$ cat config.mk
export PLATFORM = ihp-sg13g2
export DESIGN_NAME = alu_share_arbiter
export DESIGN_NICKNAME = d
export VERILOG_FILES = /design/src/rtl/alu_share_arbiter.sv
export SDC_FILE = /design/constraint.sdc
export NUM_CORES = 1
export LEC_CHECK = 0
export BUFFER_PORTS_ARGS = -buffer_cell sg13g2_buf_2
export CAP_MARGIN = 20
export CORE_MARGIN = 22
export CORE_UTILIZATION = 46
export CTS_CLUSTER_SIZE = 4
export DETAILED_ROUTE_END_ITERATION = 12
export MAX_ROUTING_LAYER = Metal4
export PLACE_DENSITY = 0.77
export SYNTH_ARGS = -nofsm -noshare
export SYNTH_HDL_FRONTEND = slang
export SYNTH_SLANG_ARGS = --single-unit
$ cat constraint.sdc
create_clock -name Clk -period 1.05 [get_ports Clk]
set_input_delay 0.1575 -clock Clk [delete_from_list [all_inputs] [get_ports Clk]]
set_output_delay 0.1575 -clock Clk [all_outputs]
set_load 0.05 [all_outputs]
$ cat src/rtl/alu_share_arbiter.sv
// Round-robin sharing of one combinational ALU between two requesters.
// Operands are registered onto the ALU, the result is captured and returned
// to the owner over a valid/ready handshake.

module alu_share_arbiter_chk (
    input logic Clk,
    input logic Reset,
    input logic Req0Ready,
    input logic Req1Ready,
    input logic Busy
);

    a_ready_onehot: assert property (@(posedge Clk) disable iff (Reset)
        !(Req0Ready && Req1Ready))
        else $error("both requesters ready in the same cycle");

    a_ready_idle_only: assert property (@(posedge Clk) disable iff (Reset)
        (Req0Ready || Req1Ready) |-> !Busy)
        else $error("ready asserted while busy");

endmodule

module alu_share_arbiter #(
    parameter int DATA_W = 32,
    parameter int CTL_W  = 6
) (
    input  logic              Clk,
    input  logic              Reset,
    input  logic              Req0Valid,
    output logic              Req0Ready,
    input  logic [CTL_W-1:0]  Req0Ctl,
    input  logic [DATA_W-1:0] Req0A,
    input  logic [DATA_W-1:0] Req0B,
    input  logic              Req1Valid,
    output logic              Req1Ready,
    input  logic [CTL_W-1:0]  Req1Ctl,
    input  logic [DATA_W-1:0] Req1A,
    input  logic [DATA_W-1:0] Req1B,
    output logic [CTL_W-1:0]  AluCtl,
    output logic [DATA_W-1:0] AluA,
    output logic [DATA_W-1:0] AluB,
    input  logic [DATA_W-1:0] AluResult,
    input  logic              AluZero,
    output logic              Rsp0Valid,
    input  logic              Rsp0Ready,
    output logic [DATA_W-1:0] Rsp0Result,
    output logic              Rsp0Zero,
    output logic              Rsp1Valid,
    input  logic              Rsp1Ready,
    output logic [DATA_W-1:0] Rsp1Result,
    output logic              Rsp1Zero,
    output logic              Busy
);

    typedef enum logic [1:0] {
        IDLE = 2'd0,
        EXEC = 2'd1,
        RESP = 2'd2
    } state_t;

    state_t              state_r;
    logic                owner_r;
    logic                last_grant_r;
    logic [CTL_W-1:0]    alu_ctl_r;
    logic [DATA_W-1:0]   alu_a_r;
    logic [DATA_W-1:0]   alu_b_r;
    logic                rsp0_valid_r;
    logic [DATA_W-1:0]   rsp0_result_r;
    logic                rsp0_zero_r;
    logic                rsp1_valid_r;
    logic [DATA_W-1:0]   rsp1_result_r;
    logic                rsp1_zero_r;
    logic                busy_r;

    logic                grant_vld_s;
    logic                grant_s;
    logic                accept_s;
    logic                owner_ready_s;

    // Round-robin grant: on contention the requester that did not win last time goes next
    always_comb begin
        grant_vld_s = 1'b0;
        grant_s     = 1'b0;
        if (Req0Valid && Req1Valid) begin
            grant_vld_s = 1'b1;
            grant_s     = ~last_grant_r;
        end else if (Req0Valid) begin
            grant_vld_s = 1'b1;
            grant_s     = 1'b0;
        end else if (Req1Valid) begin
            grant_vld_s = 1'b1;
            grant_s     = 1'b1;
        end else begin
            grant_vld_s = 1'b0;
            grant_s     = 1'b0;
        end
    end

    // Acceptance and the owner's response-consume strobe
    always_comb begin
        accept_s      = (state_r == IDLE) && grant_vld_s;
        owner_ready_s = 1'b0;
        if (owner_r) begin
            owner_ready_s = Rsp1Ready;
        end else begin
            owner_ready_s = Rsp0Ready;
        end
    end

    assign Req0Ready = accept_s && (grant_s == 1'b0);
    assign Req1Ready = accept_s && (grant_s == 1'b1);

    // Arbitration FSM: operand load, result capture and response handshake
    always_ff @(posedge Clk) begin
        if (Reset) begin
            state_r       <= IDLE;
            owner_r       <= 1'b0;
            last_grant_r  <= 1'b1;
            alu_ctl_r     <= {CTL_W{1'b0}};
            alu_a_r       <= {DATA_W{1'b0}};
            alu_b_r       <= {DATA_W{1'b0}};
            rsp0_valid_r  <= 1'b0;
            rsp0_result_r <= {DATA_W{1'b0}};
            rsp0_zero_r   <= 1'b0;
            rsp1_valid_r  <= 1'b0;
            rsp1_result_r <= {DATA_W{1'b0}};
            rsp1_zero_r   <= 1'b0;
            busy_r        <= 1'b0;
        end else begin
            case (state_r)
                IDLE: begin
                    if (accept_s) begin
                        if (grant_s) begin
                            alu_ctl_r <= Req1Ctl;
                            alu_a_r   <= Req1A;
                            alu_b_r   <= Req1B;
                        end else begin
                            alu_ctl_r <= Req0Ctl;
                            alu_a_r   <= Req0A;
                            alu_b_r   <= Req0B;
                        end
                        owner_r      <= grant_s;
                        last_grant_r <= grant_s;
                        state_r      <= EXEC;
                        busy_r       <= 1'b1;
                    end else begin
                        state_r <= IDLE;
                        busy_r  <= 1'b0;
                    end
                end
                // The ALU has had a full cycle to settle on the registered operands
                EXEC: begin
                    if (owner_r) begin
                        rsp1_result_r <= AluResult;
                        rsp1_zero_r   <= AluZero;
                        rsp1_valid_r  <= 1'b1;
                    end else begin
                        rsp0_result_r <= AluResult;
                        rsp0_zero_r   <= AluZero;
                        rsp0_valid_r  <= 1'b1;
                    end
                    state_r <= RESP;
                    busy_r  <= 1'b1;
                end
                RESP: begin
                    if (owner_ready_s) begin
                        rsp0_valid_r <= 1'b0;
                        rsp1_valid_r <= 1'b0;
                        state_r      <= IDLE;
                        busy_r       <= 1'b0;
                    end else begin
                        state_r <= RESP;
                        busy_r  <= 1'b1;
                    end
                end
                default: begin
                    rsp0_valid_r <= 1'b0;
                    rsp1_valid_r <= 1'b0;
                    state_r      <= IDLE;
                    busy_r       <= 1'b0;
                end
            endcase
        end
    end

    assign AluCtl     = alu_ctl_r;
    assign AluA       = alu_a_r;
    assign AluB       = alu_b_r;
    assign Rsp0Valid  = rsp0_valid_r;
    assign Rsp0Result = rsp0_result_r;
    assign Rsp0Zero   = rsp0_zero_r;
    assign Rsp1Valid  = rsp1_valid_r;
    assign Rsp1Result = rsp1_result_r;
    assign Rsp1Zero   = rsp1_zero_r;
    assign Busy       = busy_r;

    alu_share_arbiter_chk u_chk (
        .Clk       (Clk),
        .Reset     (Reset),
        .Req0Ready (Req0Ready),
        .Req1Ready (Req1Ready),
        .Busy      (Busy)
    );

endmodule

Word level (Yosys, flattened, before mapping). Cells that the tools add are included.

Mux-type cells: 20. Reductions and logical operators: 10. Bitwise gates (word level): 4. Eq/ne operators: 5.

Operators by type and width (count): $mux W32 (2); $mux W1 (12); $pmux W1 S3 (3); $mux W6 (1); $ne A2 B2 Y1 const B (3); $pmux W2 S3 (1); $reduce_and A2 Y1 (3); $reduce_and A3 Y1 (2); $logic_and A1 B1 Y1 (4); $not A1 Y1 (4); $eq A2 B1 Y1 const B (1); $eq A2 B2 Y1 const B (1); $logic_not A2 Y1 (1); $mux W2 (1).

Register bits after elaboration: 143. Output and inout bits: 141.

Depth between registers and ports, before layout. Gate-level depths: netlist (run 1).

Depth after elaboration: 6. Mapped depth: 7. Gate-level depth less buffers: 4.

Worst setup path after synthesis (run 1). No wires, ideal clock.

Path kind: reg2reg. From: register last_grant_r. To: register alu_b_r[23] (netlist: AluB[23]). Setup slack: 0.166 ns. Arrival: 0.758 ns. Setup time: 0.126 ns. Period minus slack after synthesis: 0.884 ns. Buffers on the path: 3. Stages on the path, launching flop included: 8. Cell sequence: dfrbpq_1 > nand2_1 > buf_8 > and3_1 > buf_4 > buf_8 > a22oi_1 > a21oi_1.

Cells in the longest elaborated chain, start to end: 3.

RTL lines: from (decl) (RTL line 63) `logic last_grant_r;`; from (signal assigned) (RTL line 143) `last_grant_r <= grant_s;`; $not A1 Y1 (RTL line 86) `grant_s = ~last_grant_r;`; $mux W1 (RTL line 84) `if (Req0Valid && Req1Valid) begin`; $mux W32 (RTL line 133) `if (grant_s) begin`; to (signal assigned) (RTL line 121) `alu_b_r <= {DATA_W{1'b0}};`; to (signal assigned) (RTL line 136) `alu_b_r <= Req1B;`; to (signal assigned) (RTL line 140) `alu_b_r <= Req0B;`; to (decl) (RTL line 66) `logic [DATA_W-1:0] alu_b_r;`.

Every way passes these cells. A chain may end at the register's enable or synchronous reset.

Worst setup path in the final report (run 1).
From: register state_r[0]. To: register rsp0_result_r[10] (netlist: Rsp0Result[10]).

Cells in the longest elaborated chain, start to end: 2.

RTL lines: from (decl) (RTL line 61) `state_t state_r;`; from (signal assigned) (RTL line 116) `state_r <= IDLE;`; from (signal assigned) (RTL line 144) `state_r <= EXEC;`; from (signal assigned) (RTL line 147) `state_r <= IDLE;`; $eq A2 B1 Y1 (RTL line 130) `case (state_r)`; $reduce_and A2 Y1 (no line); to (signal assigned) (RTL line 123) `rsp0_result_r <= {DATA_W{1'b0}};`; to (signal assigned) (RTL line 158) `rsp0_result_r <= AluResult;`; to (decl) (RTL line 68) `logic [DATA_W-1:0] rsp0_result_r;`.

Every way passes these cells.

==> results.md, run 1 <==
- The net count of the finished layout is between 1500 and 2000.
- The number of max-fanout violations in the final report is 1.
- The sum of buffers and inverters on the critical path is 4.
- The worst setup path is captured at a register.
- During placement, the flow inserted port buffers numbering 319.
- The static leakage is 552 nW.
- Setup repair after global routing could not meet its margin everywhere.
- The number of antenna violations at the first check in global routing is 0.
- The buffer cell driving the clock tree root is sg13g2_buf_8.
- The final total power is around 18 mW.
- The post-route fraction of the period consumed by the critical path is 109%.
- Across the VDD grid, the largest voltage drop is ~0.032 V.
- The share of total power dissipated in the clock network is 37.3%.
- The synthesized netlist cell count is 679.
- The via count of the first global-routing pass is 7620.
- Once routing completed, OpenROAD measured the worst setup slack at -94.0 ps.
- The checks that failed: fanout limit, setup timing.
- In the synthesized netlist the dominant register cell turns out to be sg13g2_dfrbpq_1.
- The sort of element at the start of the critical path is a register.
- The count of synthesis-stage warnings from yosys is 1.
- The run finished, with violations left.
- The max-slew violation count is 0.
- The number of cells on the worst reg-to-reg path is 8.
- The area used by multi-input combinational logic is 4310 µm².
- The number of endpoints with negative hold slack in the final report is 0.
- The required arrival time at the worst endpoint is approximately 1300 ps.
- The area of the die is 42600 µm².
- The start-to-end type of the worst setup path is register to register.
- In this run, CTS created clock tree buffers numbering 49.
- The kind of path behind the tightest hold check is input pin to register.
- The number of filler instances in the final layout is 965.
- The critical path ends at Rsp0Result[10]$_SDFFE_PP0P_.
- The placed instances occupy a cell area of about 16000 µm².
- The clock net in this run drives a total of roughly 140 sinks.
- At the pin with the least slew margin, the transition time is 219 ps.
- The final wirelength is 42300 µm.
- The reg-to-reg endpoint is Rsp0Result[10]$_SDFFE_PP0P_.
- The critical path starts at state_r[0]$_SDFF_PP0_.
- In this run the horizontal extent of the chip is 206 µm.
- Summing every instance area after synthesis gives 12100 µm².
- The part of the total power dissipated in sequential elements is about 46%.
- The share of synthesized area in the top cell type comes to around 58%.
- Relative to the synthesized area, the layout overhead comes to 67.2%.
- Detailed placement ended at an HPWL of 28700 µm.
- At the end of routability-driven placement, the weighted congestion stood at between 0.7 and 0.8.
- The clock passes through at most 3 buffers.
- The share of total power consumed by net switching is ~22%.
- In the final layout, flip-flops and latches occupy around 7000 µm².
- The final worst clock skew is 7.72 ps.
- The total of max-cap violations is 0.
- In this run, the number of DRC markers left after iteration 0 of detailed routing was between 500 and 600.
- The reg-to-reg startpoint is state_r[0]$_SDFF_PP0_.
- The number of placed I/O pins is 320.
- The internal portion of the total power is 13.7 mW.
- The minimum setup slack among reg-to-reg paths is -90 ps.
- Across the placement rows, the number of tap cells is 0.
- After synthesis, the cell types taking the most area are sg13g2_dfrbpq_1, sg13g2_a21oi_1, sg13g2_nand2_1.
- The signal on the critical path passes through buf_1, buf_8, nor2b_2, nor2b_2, buf_8, buf_4, nand2_1, a21oi_1.
- The clock transition at the register clock pins on the worst setup and hold paths after CTS is ~30 ps.
- The final instance area is 20300 µm².
- The maximum fanout along the worst path is 5.
- Setup violations remaining at the end of the flow were counted as 81.
- The wire length of the first global-routing pass is 59200 µm.
- The total net switching power is between 3 and 4 mW.
- In the final layout, the share of cells above drive strength 1 is approximately a third.
- The cell family contributing the most delay on the critical path is buffers and inverters.
- The H-tree was split into 5 levels.
- The average wire length per cell after detail routing is just over 30 µm.
- The highest achievable clock rate is just under 900 MHz.
- The number of antenna diodes in the final layout is 0.
- The cell depth of the worst setup path is 8.
- The largest stage delay on the critical path is between 150 and 200 ps.
- The detail route stage leaves a number of antenna-violating nets equal to 0.
- The floorplan step defined a core boundary enclosing 25800 µm².
- For this run the aggregate overflow at the end of global routing stands at 0.
- Prior to clock tree synthesis, the placed netlist has a worst setup slack of -104 ps.
- The vertical die dimension is between 200 and 250 µm.
- The mean instance size in the synthesized netlist is 17.9 µm².
- The clock insertion delay at the later pin of the skew report is 370 ps.
- The hold slack is 15.6 ps.
- In this run, distinct cell masters in the synthesized netlist total 23.
- The sequential area share after synthesis is 57.7%.
- Before antenna repair, the detailed router went through 5 iterations.
- The share of total power dissipated in combinational logic is 16.9%.
- The largest net degree at the start of global routing is 17.
- The biggest area contributor in the post-synthesis netlist is sg13g2_dfrbpq_1.
- Global routing used 17.4% of the available tracks across all layers.
- The via count of the routed design is 7703.
- In this run the tightest slew margin relative to its limit is 91.3%.
- Row generation in the floorplan step produced 42 rows.
- The CTS tree is built.
- The effective utilization at floorplan is a little under half.
- In this run, synthesis produced a sequential element count of 143.
- The cell type of the slowest stage on the worst timing path is sg13g2_dfrbpq_2.
- The final period demand of the worst path is 1140 ps.
- The residual DRC count is 0.
- Dividing total power by cell area gives a power density of between 800 and 900 nW/µm².
- The data arrival time of the critical path is 1380 ps.
- The ratio of routed vias to standard cells is 5.61.
==> worst reg2reg max path: stages, from the launching register on <==
cell	delay, ps
sg13g2_dfrbpq_2	190
sg13g2_buf_1	90
sg13g2_buf_8	80
sg13g2_nor2b_2	140
sg13g2_nor2b_2	170
sg13g2_buf_8	110
sg13g2_buf_4	100
sg13g2_nand2_1	60
sg13g2_a21oi_1	80
==> flip-flops by register name, summed over array words and instances, names as in the netlist <==
register      flops
AluA             32
state_r           2
Rsp1Zero          1
Busy              1
Rsp0Result       32
Rsp1Result       32
Rsp1Valid         1
last_grant_r      1
Rsp0Valid         1
AluB             32
AluCtl            6
owner_r           1
Rsp0Zero          1
==> area by class of cell <==
type                            instances  area share [%]
Sequential cell                       143            34.5
Clock buffer                           49            7.41
Multi-Input combinational cell        471            21.3
Timing Repair Buffer                  551            31.2
Tie cell                              143            5.12
Clock inverter                         15           0.402
Inverter                                1          0.0268
==> worst min path at each step <==
stage / start / end / slack, ps / cells past startpoint
after floorplan: AluResult[12] / Rsp0Result[12]$_SDFFE_PP0P_ / 260 / 2
after global placement: Rsp1Result[8]$_SDFFE_PP0P_ / Rsp1Result[8]$_SDFFE_PP0P_ / 280 / 2
after detailed placement: Rsp0Result[11]$_SDFFE_PP0P_ / Rsp0Result[11]$_SDFFE_PP0P_ / 290 / 2
after CTS: Req1Ctl[4] / AluCtl[4]$_SDFFE_PP0P_ / 3 / 3
after global routing: Req1B[6] / AluB[6]$_SDFFE_PP0P_ / -0.5 / 3
final: Req1B[26] / AluB[26]$_SDFFE_PP0P_ / 20 / 3
==> kinds of logic (layout without fill, tap and decap cells) <==
group                  after synthesis  after routing  share of synthesized area [%]
muxes                                1              1                          0.150
and+or+nand+nor                    193            193                           12.3
DFF                                143            143                           57.7
AOI/OAI and AO/OA                  277            277                           22.7
buffers and inverters               64            616                           7.09
other                                1            143                         0.0598
==> cell usage after synthesis, types with 2 or more instances <==
| master | number |
|---|---|
| sg13g2_and2_1 | 2 |
| sg13g2_nor2_1 | 6 |
| sg13g2_nor2_2 | 2 |
| sg13g2_buf_8 | 17 |
| sg13g2_buf_4 | 11 |
| sg13g2_a21oi_1 | 130 |
| sg13g2_nand2_1 | 161 |
| sg13g2_nor2b_1 | 2 |
| sg13g2_dfrbpq_1 | 143 |
| sg13g2_a21o_1 | 33 |
| sg13g2_a22oi_1 | 37 |
| sg13g2_nor2b_2 | 3 |
| sg13g2_o21ai_1 | 67 |
| sg13g2_a21oi_2 | 10 |
| sg13g2_nand2_2 | 12 |
| sg13g2_buf_2 | 22 |
| sg13g2_buf_1 | 13 |
| sg13g2_nand2b_1 | 3 |
==> power groups by stage <==
stage / registers, mW / logic, mW / clock network (mW)
floorplan: 8.72 / 0.856 / 0
global placement: 8.10 / 2.33 / 0
detailed placement: 8.11 / 2.36 / 0
CTS: 8.05 / 2.67 / 6.59
global route: 8.09 / 3.13 / 6.89
finish: 8.07 / 2.97 / 6.58
==> metal layers <==
| layer | global-route usage [%] | wire, µm | up-vias | part of all wire (%) |
|---|---|---|---|---|
| Metal3 | 18.4 | 17400 | 363 | 41 |
| Metal2 | 33.1 | 22400 | 3645 | 53 |
| Metal4 | 0.555 | 2470 | 0 | 5.8 |
| Metal1 | - | - | 3695 | - |
| Metal5 | - | 0 | - | 0 |
==> per-stage QoR <==
step | TNS, ps | std cells | util, %
after floorplan | 0 | 821 | -
after global placement | 0 | 1187 | 63.4
after detailed placement | -1440 | 1189 | 63.5
after CTS | -251 | 1360 | 76.7
after global routing | -8880 | 1373 | 78.8
final | -2750 | 1373 | 78.8
==> cell usage in the layout, fill, tap and decap left out <==
master | Yosys | layout
sg13g2_dfrbpq_2 | 0 | 2
sg13g2_dlygate4sd3_1 | 0 | 101
sg13g2_nand2_2 | 12 | 15
sg13g2_a21oi_1 | 130 | 124
sg13g2_mux2_1 | 1 | 1
sg13g2_nand2b_1 | 3 | 2
sg13g2_buf_1 | 13 | 58
sg13g2_and2_1 | 2 | 1
sg13g2_nor2b_1 | 2 | 2
sg13g2_nor2b_2 | 3 | 3
sg13g2_a21oi_2 | 10 | 16
sg13g2_nor2_2 | 2 | 2
sg13g2_and2_2 | 0 | 1
sg13g2_a21o_1 | 33 | 33
sg13g2_dfrbpq_1 | 143 | 141
sg13g2_nand2_1 | 161 | 158
sg13g2_buf_16 | 0 | 19
sg13g2_buf_4 | 11 | 17
sg13g2_nand2b_2 | 0 | 1
sg13g2_buf_2 | 22 | 337
sg13g2_and3_2 | 1 | 2
sg13g2_a22oi_1 | 37 | 37
sg13g2_inv_1 | 1 | 16
sg13g2_tiehi | 1 | 143
sg13g2_buf_8 | 17 | 68
sg13g2_nor2_1 | 6 | 6
sg13g2_o21ai_1 | 67 | 67
==> timing repair <==
| item | CTS | global route |
|---|---|---|
| pin swaps | 4 | 16 |
| setup endpoints to repair | 29 | 130 |
| setup buffers | 8 | 12 |
| hold buffers | 99 | 2 |
| resized for setup | 28 | 64 |
| endpoints found under the hold margin | 103 | 2 |
No activity file was read; power rests on OpenSTA's default activity.
==> inputs of run 2 (changes only) <==
--- a/config.mk
+++ b/config.mk
@@ -8,7 +8,7 @@
 export BUFFER_PORTS_ARGS = -buffer_cell sg13g2_buf_2
 export CAP_MARGIN = 20
 export CORE_MARGIN = 22
-export CORE_UTILIZATION = 46
+export CORE_UTILIZATION = 44
 export CTS_CLUSTER_SIZE = 4
 export DETAILED_ROUTE_END_ITERATION = 12
 export MAX_ROUTING_LAYER = Metal4
==> constraint.sdc (replaced) <==
create_clock -name Clk -period 1 [get_ports Clk]
set_input_delay 0.15 -clock Clk [delete_from_list [all_inputs] [get_ports Clk]]
set_output_delay 0.15 -clock Clk [all_outputs]
set_load 0.05 [all_outputs]
==> run 2 against run 1 <==
  * The run still ends with fanout limit, setup timing unresolved
  * Final cell count rose by 1.0%
  * Non-clock buffer count increased by 14
  * Critical path type is now register to output pin
  * Sequential power rose by 5.1%
  * Via count rose by 2.3%
  * Clock skew about the same
  * Critical path depth fell by 4
  * Die area is 3.6% higher
==> results.md, run 2 (synthesis gave the netlist of run 1 again) <==
- The max-slew violation count is 0 (unchanged).
- The well tap count is 0 (unchanged).
- The number of cells on the worst hold path was 3 (unchanged).
- The residual DRC count is 0 (unchanged).
- The static leakage is 603 nW (+9.2%).
- The kind of path behind the tightest hold check is input pin to register.
- The number of placement rows was 43 (+2.4%).
- The final critical-path setup slack is -121 ps (-27.1 ps).
- The area of the die is 44100 µm² (+3.6%).
- The number of max-fanout violations in the final report is 1 (unchanged).
- The maximum vdd drop is 0.0131 V (-59%).
- The number of failing setup endpoints in the final timing report is 105 (+30%).
- STA classifies the critical path startpoint as a register.
- The required arrival time at the worst endpoint was 850 ps (-430 ps).
- The checks that failed: fanout limit, setup timing.
- In this run the most critical hold path is launched from Req1A[4].
- The category of the worst setup path capture point is an output pin.
- The total number of clock tree sinks is 143 (unchanged).
- The area used by multi-input combinational logic is 4440 µm² (+2.9%).
- The combined flip-flop and latch cell area is 7010 µm² (about the same).
- The part of the total power dissipated in sequential elements is 45.3% (-0.5 points).
- The transition time at the pin with the least slew margin is 271 ps (+51.7 ps).
- The total net switching power is 4.22 mW (+8.4%).
- The net count of the finished layout is 1553 (+0.91%).
- The routed design could run at a clock period as short as around 1100 ps.
- The number of detailed-routing iterations run before antenna repair is 5 (unchanged).
- The count of buffers from port buffering is 319 (unchanged).
- The die span in x is 210 µm (+1.8%).
- The final worst clock skew is 8.08 ps (+0.359 ps).
- The maximum fanout along the worst path is 4 (-1).
- The worst register-to-register path begins at state_r[1]$_SDFF_PP0_.
- The hold-critical path endpoint is AluA[4]$_SDFFE_PP0P_.
- The minimum setup slack among reg-to-reg paths is -100 ps (about the same).
- The violation count after the first detailed-route iteration came to 617 (+14%).
- The aggregate global-route resource usage is 17.6% (+0.13 points).
- The number of buffers created by CTS is 49 (unchanged).
- The vertical die dimension is 210 µm (+1.8%).
- The clock transition at the register clock pins on the worst setup and hold paths after CTS was 20 ps (about the same).
- The data arrival time of the critical path is 970 ps (-410 ps).
- The cell area power density is 900 nW/µm² (+3.7%).
- The largest net degree at the start of global routing is 17 (unchanged).
- The area added between synthesis and finish is 71.5%.
- The clock insertion delay at the later pin of the skew report is 370 ps (about the same).
- The count of H-tree levels built during CTS is 5 (unchanged).
- The number of antenna violations at the first check in global routing is 0 (unchanged).
- Setup repair after global routing could not meet its margin everywhere.
- The area of the placeable core is 26900 µm² (+4.5%).
- The final critical path takes up 112% of the cycle.
- The clock share of power was 37.3% (about the same).
- The maximum count of clock buffers along a single path is 3 (unchanged).
- The remaining antenna violation count after routing is 0 (unchanged).
- The average wire length per cell after detail routing came to 32.3 µm (+4.7%).
- The flow ran to the end, but the final reports show violations.
- The endpoint identified for the worst register-to-register timing path is AluA[17]$_SDFFE_PP0P_.
- The effective utilization at floorplan is 45.1% (-2.0 points).
- The start-to-end type of the worst setup path is register to output pin.
- The hold slack is 23.6 ps (+8.03 ps).
- The via count of the first global-routing pass is 7732 (+1.5%).
- The part of the total power dissipated in combinational logic is 17.4% (+0.5 points).
- The share of layout cells above drive strength 1 is 37.9% (+2.7 points).
- Based on the critical path, the design can be clocked at up to 892 MHz.
- The number of antenna diodes was 0 (unchanged).
- The wire length of the first global-routing pass is 61700 µm (+4.4%).
- The HPWL reported at the end of detailed placement is 28600 µm (-0.23%).
- The cell count of the worst reg-to-reg path is 7 (-1).
- The share of total power consumed by net switching is 22.5% (+0.42 points).
- The number of filler instances in the final layout is 1032 (+6.9%).
- The setup TNS is -3410 ps (-660 ps).
- The number of placed I/O pins is 320 (unchanged).
- The total of max-cap violations is 0 (unchanged).
- The relative slew slack is 89.2% (-2.1 points).
- The internal cell power is 14.5 mW (+5.8%).
- The buffer cell driving the clock tree root is sg13g2_buf_8.
- In the layout the commonest cells are sg13g2_buf_2, sg13g2_nand2_1, sg13g2_tiehi.
- The number of endpoints with negative hold slack in the final report is 0 (unchanged).
- TritonCTS built the clock tree.
- Leaving out fill and tap cells, the most frequent cell in the layout is sg13g2_buf_2.
- The ratio of routed vias to standard cells is 5.68 (+1.3%).
- The final wirelength came to 44800 µm (+5.8%).
- The final RePlAce weighted congestion was 0.803 (+0.66%).
- The via count of the routed design is 7884 (+2.3%).
- The global-route congestion overflow total was 0 (unchanged).
[run 2: metal layers]
layer / global-route usage [%] / up-vias / routed length, µm
Metal5: - / - / 0
Metal4: 1.05 / 0 / 3140
Metal3: 17.8 / 396 / 17500
Metal2: 33.8 / 3751 / 24100
Metal1: - / 3737 / -
[run 2: final cells by class]
type	count	share of cell area, %
repair buffers	565	32.4
inverters	1	0.0261
clock buffers	49	7.23
multi-input cells	471	21.3
tie cells	143	4.99
flip-flops and latches	143	33.7
clock inverters	15	0.392
[run 2: per-stage QoR]
step / area, µm² / util [%] / instances / power [mW] / worst slack, ps
2_1_floorplan: 13200 / - / 821 / 10.1 / 116
3_3_place_gp: 16500 / 61.4 / 1187 / 11.0 / -5.40
3_5_place_dp: 16500 / 61.4 / 1187 / 11.1 / -55.1
4_1_cts: 20200 / 75.0 / 1369 / 18.3 / -136
5_1_grt: 20800 / 77.3 / 1387 / 19.2 / -172
6_report: 20800 / 77.3 / 1387 / 18.7 / -121
[run 2: worst max-delay path: stages, from the launching register on]
cell             delay, ps
sg13g2_dfrbpq_2        180
sg13g2_nor2_2           90
sg13g2_and3_2          170
sg13g2_buf_8            90
sg13g2_buf_16           70
[run 2: what timing repair did]
action | 4_1_cts | 5_1_grt
setup buffers | 14 | 20
pin swaps | 16 | 17
endpoints found under the hold margin | 106 | 0
endpoints found under the setup margin | 53 | 128
resized for setup | 45 | 71
hold buffers | 104 | 0
[run 2: power by group through the flow]
| stage | clock network (mW) | logic, mW | registers (mW) |
|---|---|---|---|
| after floorplan | 0 | 0.899 | 9.16 |
| after global placement | 0 | 2.51 | 8.51 |
| after detailed placement | 0 | 2.54 | 8.52 |
| after CTS | 6.90 | 2.90 | 8.46 |
| after global routing | 7.25 | 3.43 | 8.50 |
| final | 6.99 | 3.27 | 8.48 |
[run 2: how the worst max path moves through the flow]
stage / start / depth (start not counted) / to
6_report: state_r[1]$_SDFF_PP0_ / 4 / Req0Ready
5_1_grt: state_r[0]$_SDFF_PP0_ / 4 / Req0Ready
4_1_cts: state_r[1]$_SDFF_PP0_ / 4 / Req0Ready
3_5_place_dp: Req1Valid / 7 / AluB[19]$_SDFFE_PP0P_
3_3_place_gp: state_r[0]$_SDFF_PP0_ / 5 / Rsp0Result[2]$_SDFFE_PP0P_
2_1_floorplan: last_grant_r$_SDFFE_PP1P_ / 7 / AluB[23]$_SDFFE_PP0P_
==> inputs of run 3 (changes only) <==
==> constraint.sdc (replaced) <==
create_clock -name Clk -period 1 [get_ports Clk]
set_input_delay 0.2 -clock Clk [delete_from_list [all_inputs] [get_ports Clk]]
set_output_delay 0.2 -clock Clk [all_outputs]
set_load 0.05 [all_outputs]
==> run 3 against run 2 <==
  * The flow still finishes with violations (fanout limit, setup timing)
  * Combinational power down 4%
  * Core utilization down 1.6 points
  * Critical path depth unchanged
  * Flip-flop and latch count unchanged
  * Design area down 2.0%
==> results.md, run 3 (synthesis gave the netlist of run 1 again) <==
- The category of the worst setup path capture point is an output pin.
- The max-slew violation count is 0 (unchanged).
- The wire length of the first global-routing pass came to 56200 µm (-8.9%).
- The total number of clock tree sinks came to 143 (unchanged).
- The violation count after the first detailed-route iteration is 600 (-2.8%).
- The final standard cell count with taps included and fillers excluded is 1328 (-4.3%).
- The number of filler instances in the final layout was 1017 (-1.5%).
- The area of the die is 44100 µm² (unchanged).
- The cell count of the worst reg-to-reg path is 7 (unchanged).
- The relative slew slack was 89.3% (+0.11 points).
- The vertical die dimension is 210 µm (unchanged).
- Setup repair after global routing could not meet its margin everywhere.
- The clock transition at the register clock pins on the worst setup and hold paths after CTS was 30 ps (about the same).
- The share of layout cells above drive strength 1 came to 45.9% (+8.0 points).
- The average wire length per cell after detail routing is 32.4 µm (+0.31%).
- The via count of the first global-routing pass is 7239 (-6.4%).
- The data arrival time of the critical path was 970 ps (about the same).
- The final critical-path setup slack is -166 ps (-45.3 ps).
- The area used by multi-input combinational logic came to 4820 µm² (+8.6%).
- The number of detailed-routing iterations run before antenna repair was 5 (unchanged).
- The remaining antenna violation count after routing is 0 (unchanged).
- The number of endpoints with negative hold slack in the final report came to 0 (unchanged).
- The number of cells on the worst hold path was 3 (unchanged).
- The die span in x was 210 µm (unchanged).
- The largest net degree at the start of global routing was 17 (unchanged).
- TritonCTS built the clock tree.
- The count of buffers from port buffering is 319 (unchanged).
- The leading cell type in the layout, fill and taps excluded is sg13g2_buf_2.
- The final reports fail on fanout limit, setup timing.
- The HPWL reported at the end of detailed placement is 28800 µm (+0.54%).
- The start point of the worst min-delay path is Req0B[24].
- The static leakage is 632 nW (+4.9%).
- The number of buffers created by CTS is 49 (unchanged).
- The min-delay analysis places its worst path in the category input pin to register.
- The well tap count is 0 (unchanged).
- The number of failing setup endpoints in the final timing report is 80 (-24%).
- The via count of the routed design came to 7548 (-4.3%).
- The effective utilization at floorplan is 45.1% (unchanged).
- The maximum fanout along the worst path was 3 (-1).
- The core utilization of the finished layout is 75.8% (-1.6 points).
- The final RePlAce weighted congestion is 0.818 (+1.9%).
- In this run the worst setup path begins at state_r[1]$_SDFF_PP0_.
- The number of antenna violations at the first check in global routing is 0 (unchanged).
- The final total power is 18.6 mW (-0.58%).
- The final period demand of the worst path is 1170 ps (+45.3 ps).
- The transition time at the pin with the least slew margin is 268 ps (-2.80 ps).
- The sort of element at the start of the critical path is a register.
- The number of placement rows is 43 (unchanged).
- The required arrival time at the worst endpoint is 800 ps (-50 ps).
- The number of max-fanout violations in the final report is 1 (unchanged).
- The highest achievable clock rate was 857 MHz (-3.9%).
- The area added between synthesis and finish is 68.1%.
- The hold slack is 13.2 ps (-10.5 ps).
- The combined flip-flop and latch cell area is 7010 µm² (unchanged).
- The post-placement setup slack is -47.3 ps (+7.77 ps).
- The ratio of routed vias to standard cells is 5.68 (about the same).
- The maximum count of clock buffers along a single path came to 3 (unchanged).
- The clock insertion delay at the later pin of the skew report came to 370 ps (about the same).
- The cell area power density is 913 nW/µm² (+1.5%).
- The post-route fraction of the period consumed by the critical path is 117% (+4.5 points).
- The net count of the finished layout is 1494 (-3.8%).
- The run finished, with violations left.
- The final worst clock skew was 7.55 ps (-0.535 ps).
- The number of placed I/O pins came to 320 (unchanged).
- Leaving out fill and tap cells, the most frequent cells in the layout are sg13g2_buf_2, sg13g2_tiehi, sg13g2_dfrbpq_1.
- The number of antenna diodes was 0 (unchanged).
- The residual DRC count is 0 (unchanged).
- The final wirelength was 43000 µm (-4.0%).
- The cell count after placement was 1185 (-0.17%).
- The maximum vdd drop is 0.0343 V (+160%).
- The aggregate global-route resource usage was 15.9% (-1.7 points).
- The total of max-cap violations is 0 (unchanged).
- The area of the placeable core is 26900 µm² (unchanged).
- The global-route congestion overflow total is 0 (unchanged).
- The count of H-tree levels built during CTS is 5 (unchanged).
- The reg-to-reg startpoint is state_r[1]$_SDFF_PP0_.
- The start-to-end type of the worst setup path is register to output pin.
- The buffer cell driving the clock tree root is sg13g2_buf_8.
## run 3: power by group
| part | total (mW) | internal, mW | switching (mW) |
|---|---|---|---|
| clock network | 6.99 | 4.79 | 2.20 |
| registers | 8.49 | 8.30 | 0.187 |
| logic | 3.15 | 1.32 | 1.83 |
| total | 18.6 | 14.4 | 4.22 |
## run 3: worst paths after layout
kind | slack (ps) | to
setup / recovery | -170 | Req1Ready
hold reg to reg | 300 | Rsp1Result[11]$_SDFFE_PP0P_
hold / removal | 10 | AluB[24]$_SDFFE_PP0P_
setup reg to reg | -80 | AluA[6]$_SDFFE_PP0P_
## run 3: area by class of cell
| type | instances | share of cell area (%) |
|---|---|---|
| Timing Repair Buffer | 506 | 29.1 |
| Clock buffer | 49 | 7.37 |
| Multi-Input combinational cell | 471 | 23.6 |
| Tie cell | 143 | 5.09 |
| Clock inverter | 15 | 0.400 |
| Inverter | 1 | 0.0267 |
| Sequential cell | 143 | 34.4 |
## run 3: timing repair
| item | CTS | global route |
|---|---|---|
| setup buffers | 7 | 23 |
| setup endpoints to repair | 32 | 128 |
| endpoints found under the hold margin | 49 | 5 |
| gates resized for setup | 24 | 167 |
| pin swaps | 3 | 73 |
| hold buffers | 46 | 5 |
## run 3: through the flow
| stage | TNS [ps] | area, µm² |
|---|---|---|
| 6_report | -2840 | 20400 |
| 5_1_grt | -9000 | 20400 |
| 4_1_cts | -1260 | 19200 |
| 3_5_place_dp | -1540 | 16700 |
| 3_3_place_gp | -39.7 | 16600 |
| 2_1_floorplan | 0 | 13200 |
## run 3: metal layers
layer   vias to the layer above  part of all wire [%]  global-route usage (%)  wire length, µm
Metal5                        -                     0                       -                0
Metal4                        0                   6.5                   0.810             2780
Metal3                      355                    40                    17.3            17400
Metal2                     3590                    53                    29.3            22800
Metal1                     3603                     -                       -                -
## run 3: critical path, cell delays in order (launching register included)
cell             delay (ps)
sg13g2_dfrbpq_2         190
sg13g2_nor2_2            80
sg13g2_and3_2           180
sg13g2_buf_8             80
sg13g2_buf_16            70
